[config.mk]
export PLATFORM = ihp-sg13g2
export DESIGN_NAME = wifi_frame_builder
export DESIGN_NICKNAME = d
export VERILOG_FILES = /design/src/rtl/wifi_frame_builder.sv
export SDC_FILE = /design/constraint.sdc
export NUM_CORES = 1
export LEC_CHECK = 0
export BUFFER_PORTS_ARGS = -buffer_cell sg13g2_buf_2
export CORE_ASPECT_RATIO = 0.5
export CORE_MARGIN = 17
export CORE_UTILIZATION = 56
export CTS_CLUSTER_DIAMETER = 100
export DETAILED_ROUTE_END_ITERATION = 8
export HOLD_SLACK_MARGIN = 0.1
export PLACE_DENSITY_LB_ADDON = 0.25
export SETUP_SLACK_MARGIN = 0.3
export SLEW_MARGIN = 10
export SYNTH_ARGS = -nofsm -noshare
export SYNTH_HDL_FRONTEND = slang
export SYNTH_SLANG_ARGS = --single-unit
[constraint.sdc]
create_clock -name i_clk -period 1.5 [get_ports i_clk]
set_input_delay 0.3 -clock i_clk [delete_from_list [all_inputs] [get_ports i_clk]]
set_output_delay 0.3 -clock i_clk [all_outputs]
set_load 0.03 [all_outputs]
[src/rtl/wifi_frame_builder.sv]
// wifi_frame_builder
//
// Bit-serial 802.11a PLCP framer. Emits the preamble, the unscrambled SIGNAL
// field, then the scrambled DATA field (SERVICE, PSDU, tail, pad) for a
// runtime-selected rate and PSDU length.
//
// Ports:
//   i_clk          rising-edge clock
//   i_reset        synchronous active-high reset, aborts any frame
//   i_start        one-cycle frame request, sampled only in IDLE
//   i_rate         SIGNAL RATE code, i_rate[3] is R1
//   i_length       PSDU length in octets
//   i_data_in      PSDU bit, LSB of each octet first
//   i_data_valid   i_data_in is valid this cycle
//   o_data_ready   a PSDU bit is consumed when this and i_data_valid are high
//   o_out_bit      frame bit
//   o_out_valid    o_out_bit is valid
//   o_busy         frame in progress
//   o_done         pulse on the cycle the final frame bit is output
//   o_error        pulse after a rejected start request
module wifi_frame_builder #(
    parameter int unsigned PREAMBLE_BITS    = 96,
    parameter logic [7:0]  PREAMBLE_PATTERN = 8'hAA,
    parameter logic [6:0]  SCRAMBLER_SEED   = 7'h5D,
    parameter bit          ZERO_TAIL        = 1'b1
) (
    input  logic        i_clk,
    input  logic        i_reset,
    input  logic        i_start,
    input  logic [3:0]  i_rate,
    input  logic [11:0] i_length,
    input  logic        i_data_in,
    input  logic        i_data_valid,
    output logic        o_data_ready,
    output logic        o_out_bit,
    output logic        o_out_valid,
    output logic        o_busy,
    output logic        o_done,
    output logic        o_error
);

    typedef enum logic [3:0] {
        StIdle, StPreamble, StSigRate, StSigRsvd, StSigLen, StSigPar, StSigTail,
        StService, StPsdu, StDtail, StPad
    } state_e;

    state_e      r_state,    w_state;
    logic [3:0]  r_rate,     w_rate;
    logic [11:0] r_length,   w_length;
    logic [7:0]  r_ndbps,    w_ndbps;
    logic [7:0]  r_cnt,      w_cnt;       // preamble / small-field bit index
    logic [14:0] r_psdu_cnt, w_psdu_cnt;  // PSDU bits consumed
    logic [7:0]  r_sym_cnt,  w_sym_cnt;   // DATA bits modulo N_DBPS
    logic [6:0]  r_scr,      w_scr;       // r_scr[6] = s7 ... r_scr[0] = s1
    logic        r_out_bit,  w_out_bit;
    logic        r_out_valid, w_out_valid;
    logic        r_busy,     w_busy;
    logic        r_done,     w_done;
    logic        r_error,    w_error;

    logic        w_fb;
    logic [6:0]  w_scr_adv;
    logic [14:0] w_psdu_bits;
    logic        w_sym_last;
    logic [7:0]  w_sym_inc;
    logic [7:0]  w_req_ndbps;
    logic        w_req_legal;

    assign w_fb        = r_scr[6] ^ r_scr[3];
    assign w_scr_adv   = {r_scr[5:0], w_fb};
    assign w_psdu_bits = {r_length, 3'b000};
    assign w_sym_last  = (r_sym_cnt == r_ndbps - 8'd1);
    assign w_sym_inc   = w_sym_last ? 8'd0 : r_sym_cnt + 8'd1;

    assign o_data_ready = (r_state == StPsdu) && (r_psdu_cnt < w_psdu_bits);
    assign o_out_bit    = r_out_bit;
    assign o_out_valid  = r_out_valid;
    assign o_busy       = r_busy;
    assign o_done       = r_done;
    assign o_error      = r_error;

    always_comb begin
        w_req_ndbps = 8'd0;
        w_req_legal = 1'b1;
        case (i_rate)
            4'b1101: w_req_ndbps = 8'd24;
            4'b1111: w_req_ndbps = 8'd36;
            4'b0101: w_req_ndbps = 8'd48;
            4'b0111: w_req_ndbps = 8'd72;
            4'b1001: w_req_ndbps = 8'd96;
            4'b1011: w_req_ndbps = 8'd144;
            4'b0001: w_req_ndbps = 8'd192;
            4'b0011: w_req_ndbps = 8'd216;
            default: w_req_legal = 1'b0;
        endcase
    end

    // Each state names the field whose next bit is produced at the coming edge;
    // the accepting edge in IDLE produces preamble bit 0 itself.
    always_comb begin
        w_state     = r_state;
        w_rate      = r_rate;
        w_length    = r_length;
        w_ndbps     = r_ndbps;
        w_cnt       = r_cnt;
        w_psdu_cnt  = r_psdu_cnt;
        w_sym_cnt   = r_sym_cnt;
        w_scr       = r_scr;
        w_out_bit   = 1'b0;
        w_out_valid = 1'b0;
        w_done      = 1'b0;
        w_error     = 1'b0;
        unique case (r_state)
            StIdle: begin
                if (i_start) begin
                    if (!w_req_legal || (i_length == 12'd0)) begin
                        w_error = 1'b1;
                    end else begin
                        w_rate      = i_rate;
                        w_length    = i_length;
                        w_ndbps     = w_req_ndbps;
                        w_state     = StPreamble;
                        w_out_bit   = PREAMBLE_PATTERN[7];
                        w_out_valid = 1'b1;
                        w_cnt       = 8'd1;
                    end
                end
            end
            StPreamble: begin
                w_out_bit   = PREAMBLE_PATTERN[3'd7 - r_cnt[2:0]];
                w_out_valid = 1'b1;
                w_cnt       = r_cnt + 8'd1;
                if (r_cnt == 8'(PREAMBLE_BITS - 1)) begin
                    w_state = StSigRate;
                    w_cnt   = 8'd0;
                end
            end
            StSigRate: begin
                w_out_bit   = r_rate[2'd3 - r_cnt[1:0]];
                w_out_valid = 1'b1;
                w_cnt       = r_cnt + 8'd1;
                if (r_cnt == 8'd3) begin
                    w_state = StSigRsvd;
                    w_cnt   = 8'd0;
                end
            end
            StSigRsvd: begin
                w_out_valid = 1'b1;
                w_state     = StSigLen;
            end
            StSigLen: begin
                w_out_bit   = r_length[r_cnt[3:0]];
                w_out_valid = 1'b1;
                w_cnt       = r_cnt + 8'd1;
                if (r_cnt == 8'd11) begin
                    w_state = StSigPar;
                    w_cnt   = 8'd0;
                end
            end
            StSigPar: begin
                w_out_bit   = (^r_rate) ^ (^r_length);
                w_out_valid = 1'b1;
                w_state     = StSigTail;
            end
            StSigTail: begin
                w_out_valid = 1'b1;
                w_cnt       = r_cnt + 8'd1;
                if (r_cnt == 8'd5) begin
                    w_state   = StService;
                    w_cnt     = 8'd0;
                    w_scr     = SCRAMBLER_SEED;
                    w_sym_cnt = 8'd0;
                end
            end
            StService: begin
                w_out_bit   = w_fb;
                w_out_valid = 1'b1;
                w_scr       = w_scr_adv;
                w_sym_cnt   = w_sym_inc;
                w_cnt       = r_cnt + 8'd1;
                if (r_cnt == 8'd15) begin
                    w_state    = StPsdu;
                    w_cnt      = 8'd0;
                    w_psdu_cnt = 15'd0;
                end
            end
            StPsdu: begin
                // Stalled cycles leave scrambler and counters untouched.
                if (i_data_valid && o_data_ready) begin
                    w_out_bit   = i_data_in ^ w_fb;
                    w_out_valid = 1'b1;
                    w_scr       = w_scr_adv;
                    w_sym_cnt   = w_sym_inc;
                    w_psdu_cnt  = r_psdu_cnt + 15'd1;
                    if (r_psdu_cnt == w_psdu_bits - 15'd1) begin
                        w_state = StDtail;
                        w_cnt   = 8'd0;
                    end
                end
            end
            StDtail: begin
                w_out_bit   = ZERO_TAIL ? 1'b0 : w_fb;
                w_out_valid = 1'b1;
                w_scr       = w_scr_adv;
                w_sym_cnt   = w_sym_inc;
                w_cnt       = r_cnt + 8'd1;
                if (r_cnt == 8'd5) begin
                    w_cnt = 8'd0;
                    if (w_sym_last) begin
                        w_state = StIdle;
                        w_done  = 1'b1;
                    end else begin
                        w_state = StPad;
                    end
                end
            end
            StPad: begin
                w_out_bit   = w_fb;
                w_out_valid = 1'b1;
                w_scr       = w_scr_adv;
                w_sym_cnt   = w_sym_inc;
                if (w_sym_last) begin
                    w_state = StIdle;
                    w_done  = 1'b1;
                end
            end
            default: w_state = StIdle;
        endcase
        w_busy = (w_state != StIdle);
    end

    always_ff @(posedge i_clk) begin
        if (i_reset) begin
            r_state     <= StIdle;
            r_rate      <= 4'd0;
            r_length    <= 12'd0;
            r_ndbps     <= 8'd0;
            r_cnt       <= 8'd0;
            r_psdu_cnt  <= 15'd0;
            r_sym_cnt   <= 8'd0;
            r_scr       <= SCRAMBLER_SEED;
            r_out_bit   <= 1'b0;
            r_out_valid <= 1'b0;
            r_busy      <= 1'b0;
            r_done      <= 1'b0;
            r_error     <= 1'b0;
        end else begin
            r_state     <= w_state;
            r_rate      <= w_rate;
            r_length    <= w_length;
            r_ndbps     <= w_ndbps;
            r_cnt       <= w_cnt;
            r_psdu_cnt  <= w_psdu_cnt;
            r_sym_cnt   <= w_sym_cnt;
            r_scr       <= w_scr;
            r_out_bit   <= w_out_bit;
            r_out_valid <= w_out_valid;
            r_busy      <= w_busy;
            r_done      <= w_done;
            r_error     <= w_error;
        end
    end

endmodule

==> flow_summary.yaml <==
run:
  drv_cap: 0
floorplan:
  ios: 27
  fp.dieW_um: 210.8
  row_count: 22
  initial_core_util: 0.5971
  fp.coreArea_um2: 14650
  tap_cells: 0
  die_h_um: 122.4
  dieArea_um2: 25790
synthesis:
  synthTopCellsByCount: "dfrbpq_1 (69), nand2_1 (66), a21oi_1 (58), nor2_1 (54), o21ai_1 (45)"
  synth-simple-area-share: 0.2952
  ys_seq_area_frac: 0.3865
  synth-xor-area-share: 0.06306
  syn_avg_cell_area_um2: 14.27
  synth.area.top_cells: "dfrbpq_1 (39%), a21oi_1 (6.0%), nand2_1 (5.5%), xnor2_1 (4.8%), o21ai_1 (4.7%)"
  synth_area_leader_cell: "dfrbpq_1"
  synth_mux_area_frac: 0.03402
  synth-compound-area-share: 0.1497
  synth_comb_area_leader: "simple AND/OR/NAND/NOR gates"
  ys_types: 36
  synth_flop_cell: "dfrbpq_1"
  synth_top_area_frac: 0.3865
  synth.most_common_cell: "dfrbpq_1"
  yosys_warnings: 1
  syn_area_um2: 8747
  synthCells: 613
  ys_ff_latch: 69
route:
  route.detailed.drc: 0
  drt_first_pass_iters: 5
  wirelength_um: 29810
  detail_route.wl_per_cell_um: 32.40
  vias: 6603
  ant_nets: 0
  drt_iter0_markers: 892
  viasPerCell: 7.177
critical_path:
  worstPathArrival_ps: 2190
  endpoint: "r_cnt[2]$_SDFFE_PP0P_"
  slowest_stage: "nor4_2"
  reg2reg_depth: 11
  reg2reg_from: "r_length[1]$_SDFFE_PP0P_"
  cp_num_buf_inv: 2
  crit_chain: "buf_1 -> nor4_2 -> and3_2 -> nand2b_1 -> mux2_1 -> a22oi_1 -> or4_1 -> and2_1 -> buf_4 -> o21ai_1 -> a21oi_2"
  cp_max_fo: 7
  path_depth: 11
  critical-path-top-delay-family: "simple AND/OR/NAND/NOR gates"
  startpoint: "r_length[1]$_SDFFE_PP0P_"
  max_stage_delay_ps: 250
  crit_type: "reg2reg"
  r2r-end: "r_cnt[2]$_SDFFE_PP0P_"
  rrSetupSlack_ps: -510
  endpoint_kind: "flip-flop"
  crit_required_ps: 1670
  start_kind: "flip-flop"
status:
  violations: "fanout limit, setup timing"
  status: "complete, but fails checks"
timing:
  period_share: 1.342
  drv_fanout: 1
  fin_skew_ps: 6.172
  timing.hold.ws_ps: 183.7
  worst_slew_pin_slew_ps: 411.0
  fin_tns_setup_ps: -12480
  fin_ws_ps: -512.6
  maxSlewHeadroom: 0.8361
  rsz0062_at_grt: "true"
  final_max_slew_viol_count: 0
  fmax_ghz: 0.4969
  setup_viol_count_final: 45
  period_minus_slack_ps: 2013
  hold_viol_final: 0
clock_network:
  holdBufCountCts: 0
  cts_buffers: 17
  clock_sinks: 69
  cts_tree: "built"
  clk_latency_ps: 300
  clk_pin_slew_worst_paths_ps: 30
  htree_levels: 4
  clockBufferDepth: 2
  clockRootBuffer: "buf_8"
power:
  p_per_area_nw_per_um2: 444.3
  peakVddDrop_mv: 34.65
  p_leak_nw: 259.4
finish:
  n_fill_cell: 390
  syn2layout_area_growth_pct: 44.87
  layout.nets: 928
  layout-drive-gt1-share: 0.2304
  utilization: 0.8650
  num_antenna_cells: 0
  register_area_um2: 3407
  multiInputGateArea_um2: 5160
global_routing:
  grt_usage: 0.1240
  grt_pass1_vias: 5612
  grt_max_degree: 17
  grt_pass1_wl_um: 36580
  overflow: 0
  antenna_found_initial: 0
worst_hold_path:
  hp-class: "in2reg"
  holdPathStages: 3
place:
  port_buffers: 26
  place_ws_ps: -331.3
  place.gp.congestion: 0.4556
  dp_hpwl_um: 13980
## state kept, by name (all words and copies together), names as in the netlist
signal,cells
r_psdu_cnt,15
r_length,12
r_cnt,8
r_sym_cnt,8
r_scr,7
r_ndbps,6
r_rate,4
r_state,4
o_busy,1
o_done,1
o_error,1
o_out_bit,1
o_out_valid,1
## cells by family after synthesis
family                 after synthesis
other                                1
multiplexers                        12
AO/OA/AOI/OAI                      133
AND/OR/NAND/NOR                    285
XOR/XNOR                            38
flip-flops                          69
buffers and inverters               75
## cell usage in the layout, fill, tap and decap left out, types with 10 or more instances in the layout
| cell type | synthesis | final |
|---|---|---|
| buf_1 | 28 | 175 |
| o21ai_1 | 45 | 45 |
| nand3_1 | 26 | 26 |
| buf_2 | 14 | 55 |
| nand4_1 | 11 | 11 |
| nor2b_1 | 18 | 16 |
| a21oi_2 | 2 | 29 |
| and2_1 | 15 | 14 |
| a221oi_1 | 10 | 10 |
| a22oi_1 | 15 | 15 |
| nand2b_1 | 32 | 31 |
| nor4_2 | 2 | 12 |
| xnor2_1 | 29 | 29 |
| inv_1 | 24 | 33 |
| nand2_1 | 66 | 35 |
| dfrbpq_1 | 69 | 54 |
| buf_16 | 0 | 23 |
| dfrbpq_2 | 0 | 15 |
| a21oi_1 | 58 | 31 |
| nand2_2 | 0 | 31 |
| tiehi | 1 | 69 |
| nor2_1 | 54 | 50 |
| buf_8 | 3 | 23 |
## through the flow
| step | instances | power, mW | instance area (um^2) |
|---|---|---|---|
| after floorplan | 681 | 2.878 | 9386 |
| final | 920 | 5.630 | 12670 |
| after global routing | 920 | 5.734 | 12670 |
| after global placement | 820 | 2.985 | 10280 |
| after detailed placement | 820 | 3.000 | 10280 |
| after CTS | 896 | 5.421 | 12040 |
## where the power goes
| group | total, mW | internal (mW) | switching [mW] |
|---|---|---|---|
| clock network | 2.43 | 1.65 | 0.778 |
| logic | 0.660 | 0.293 | 0.367 |
| registers | 2.54 | 2.52 | 0.0218 |
## routing by layer
layer / GRT usage / up-vias / routed length (um)
Metal1: - / 2713 / -
Metal2: 0.3425 / 2985 / 13130
Metal3: 0.1643 / 845 / 10800
Metal4: 0.01966 / 60 / 5546
Metal5: 0 / - / 336
## worst min-delay path by stage
stage	endpoint	slack, ps	from
after global routing	o_error$_SDFF_PP0_	160	i_start
after global placement	r_scr[5]$_SDFFE_PP0P_	290	r_scr[5]$_SDFFE_PP0P_
final	o_error$_SDFF_PP0_	180	i_start
after CTS	o_error$_SDFF_PP0_	160	i_start
after floorplan	r_scr[1]$_SDFFE_PP0P_	280	r_scr[1]$_SDFFE_PP0P_
after detailed placement	r_scr[5]$_SDFFE_PP0P_	300	r_scr[5]$_SDFFE_PP0P_
## final cells by class
type                       instances  share of cell area
clock buffer                      21             0.06143
clock inverter                    11            0.004725
inverter                          24             0.01145
multi-input combinational        468              0.4072
sequential                        69              0.2689
tie                               69             0.03952
timing repair buffer             258              0.2068
## worst min-delay path, stage by stage
cell and delay (ps):
buf_2 60, nand3_1 50, a21oi_2 30
## what timing repair did
action                                  in CTS  in global routing
pin swaps                                   37                 35
gates resized for setup                    102                 72
setup buffers                               44                 24
endpoints found under the setup margin      68                 69
(Power assumes the default switching activity.)
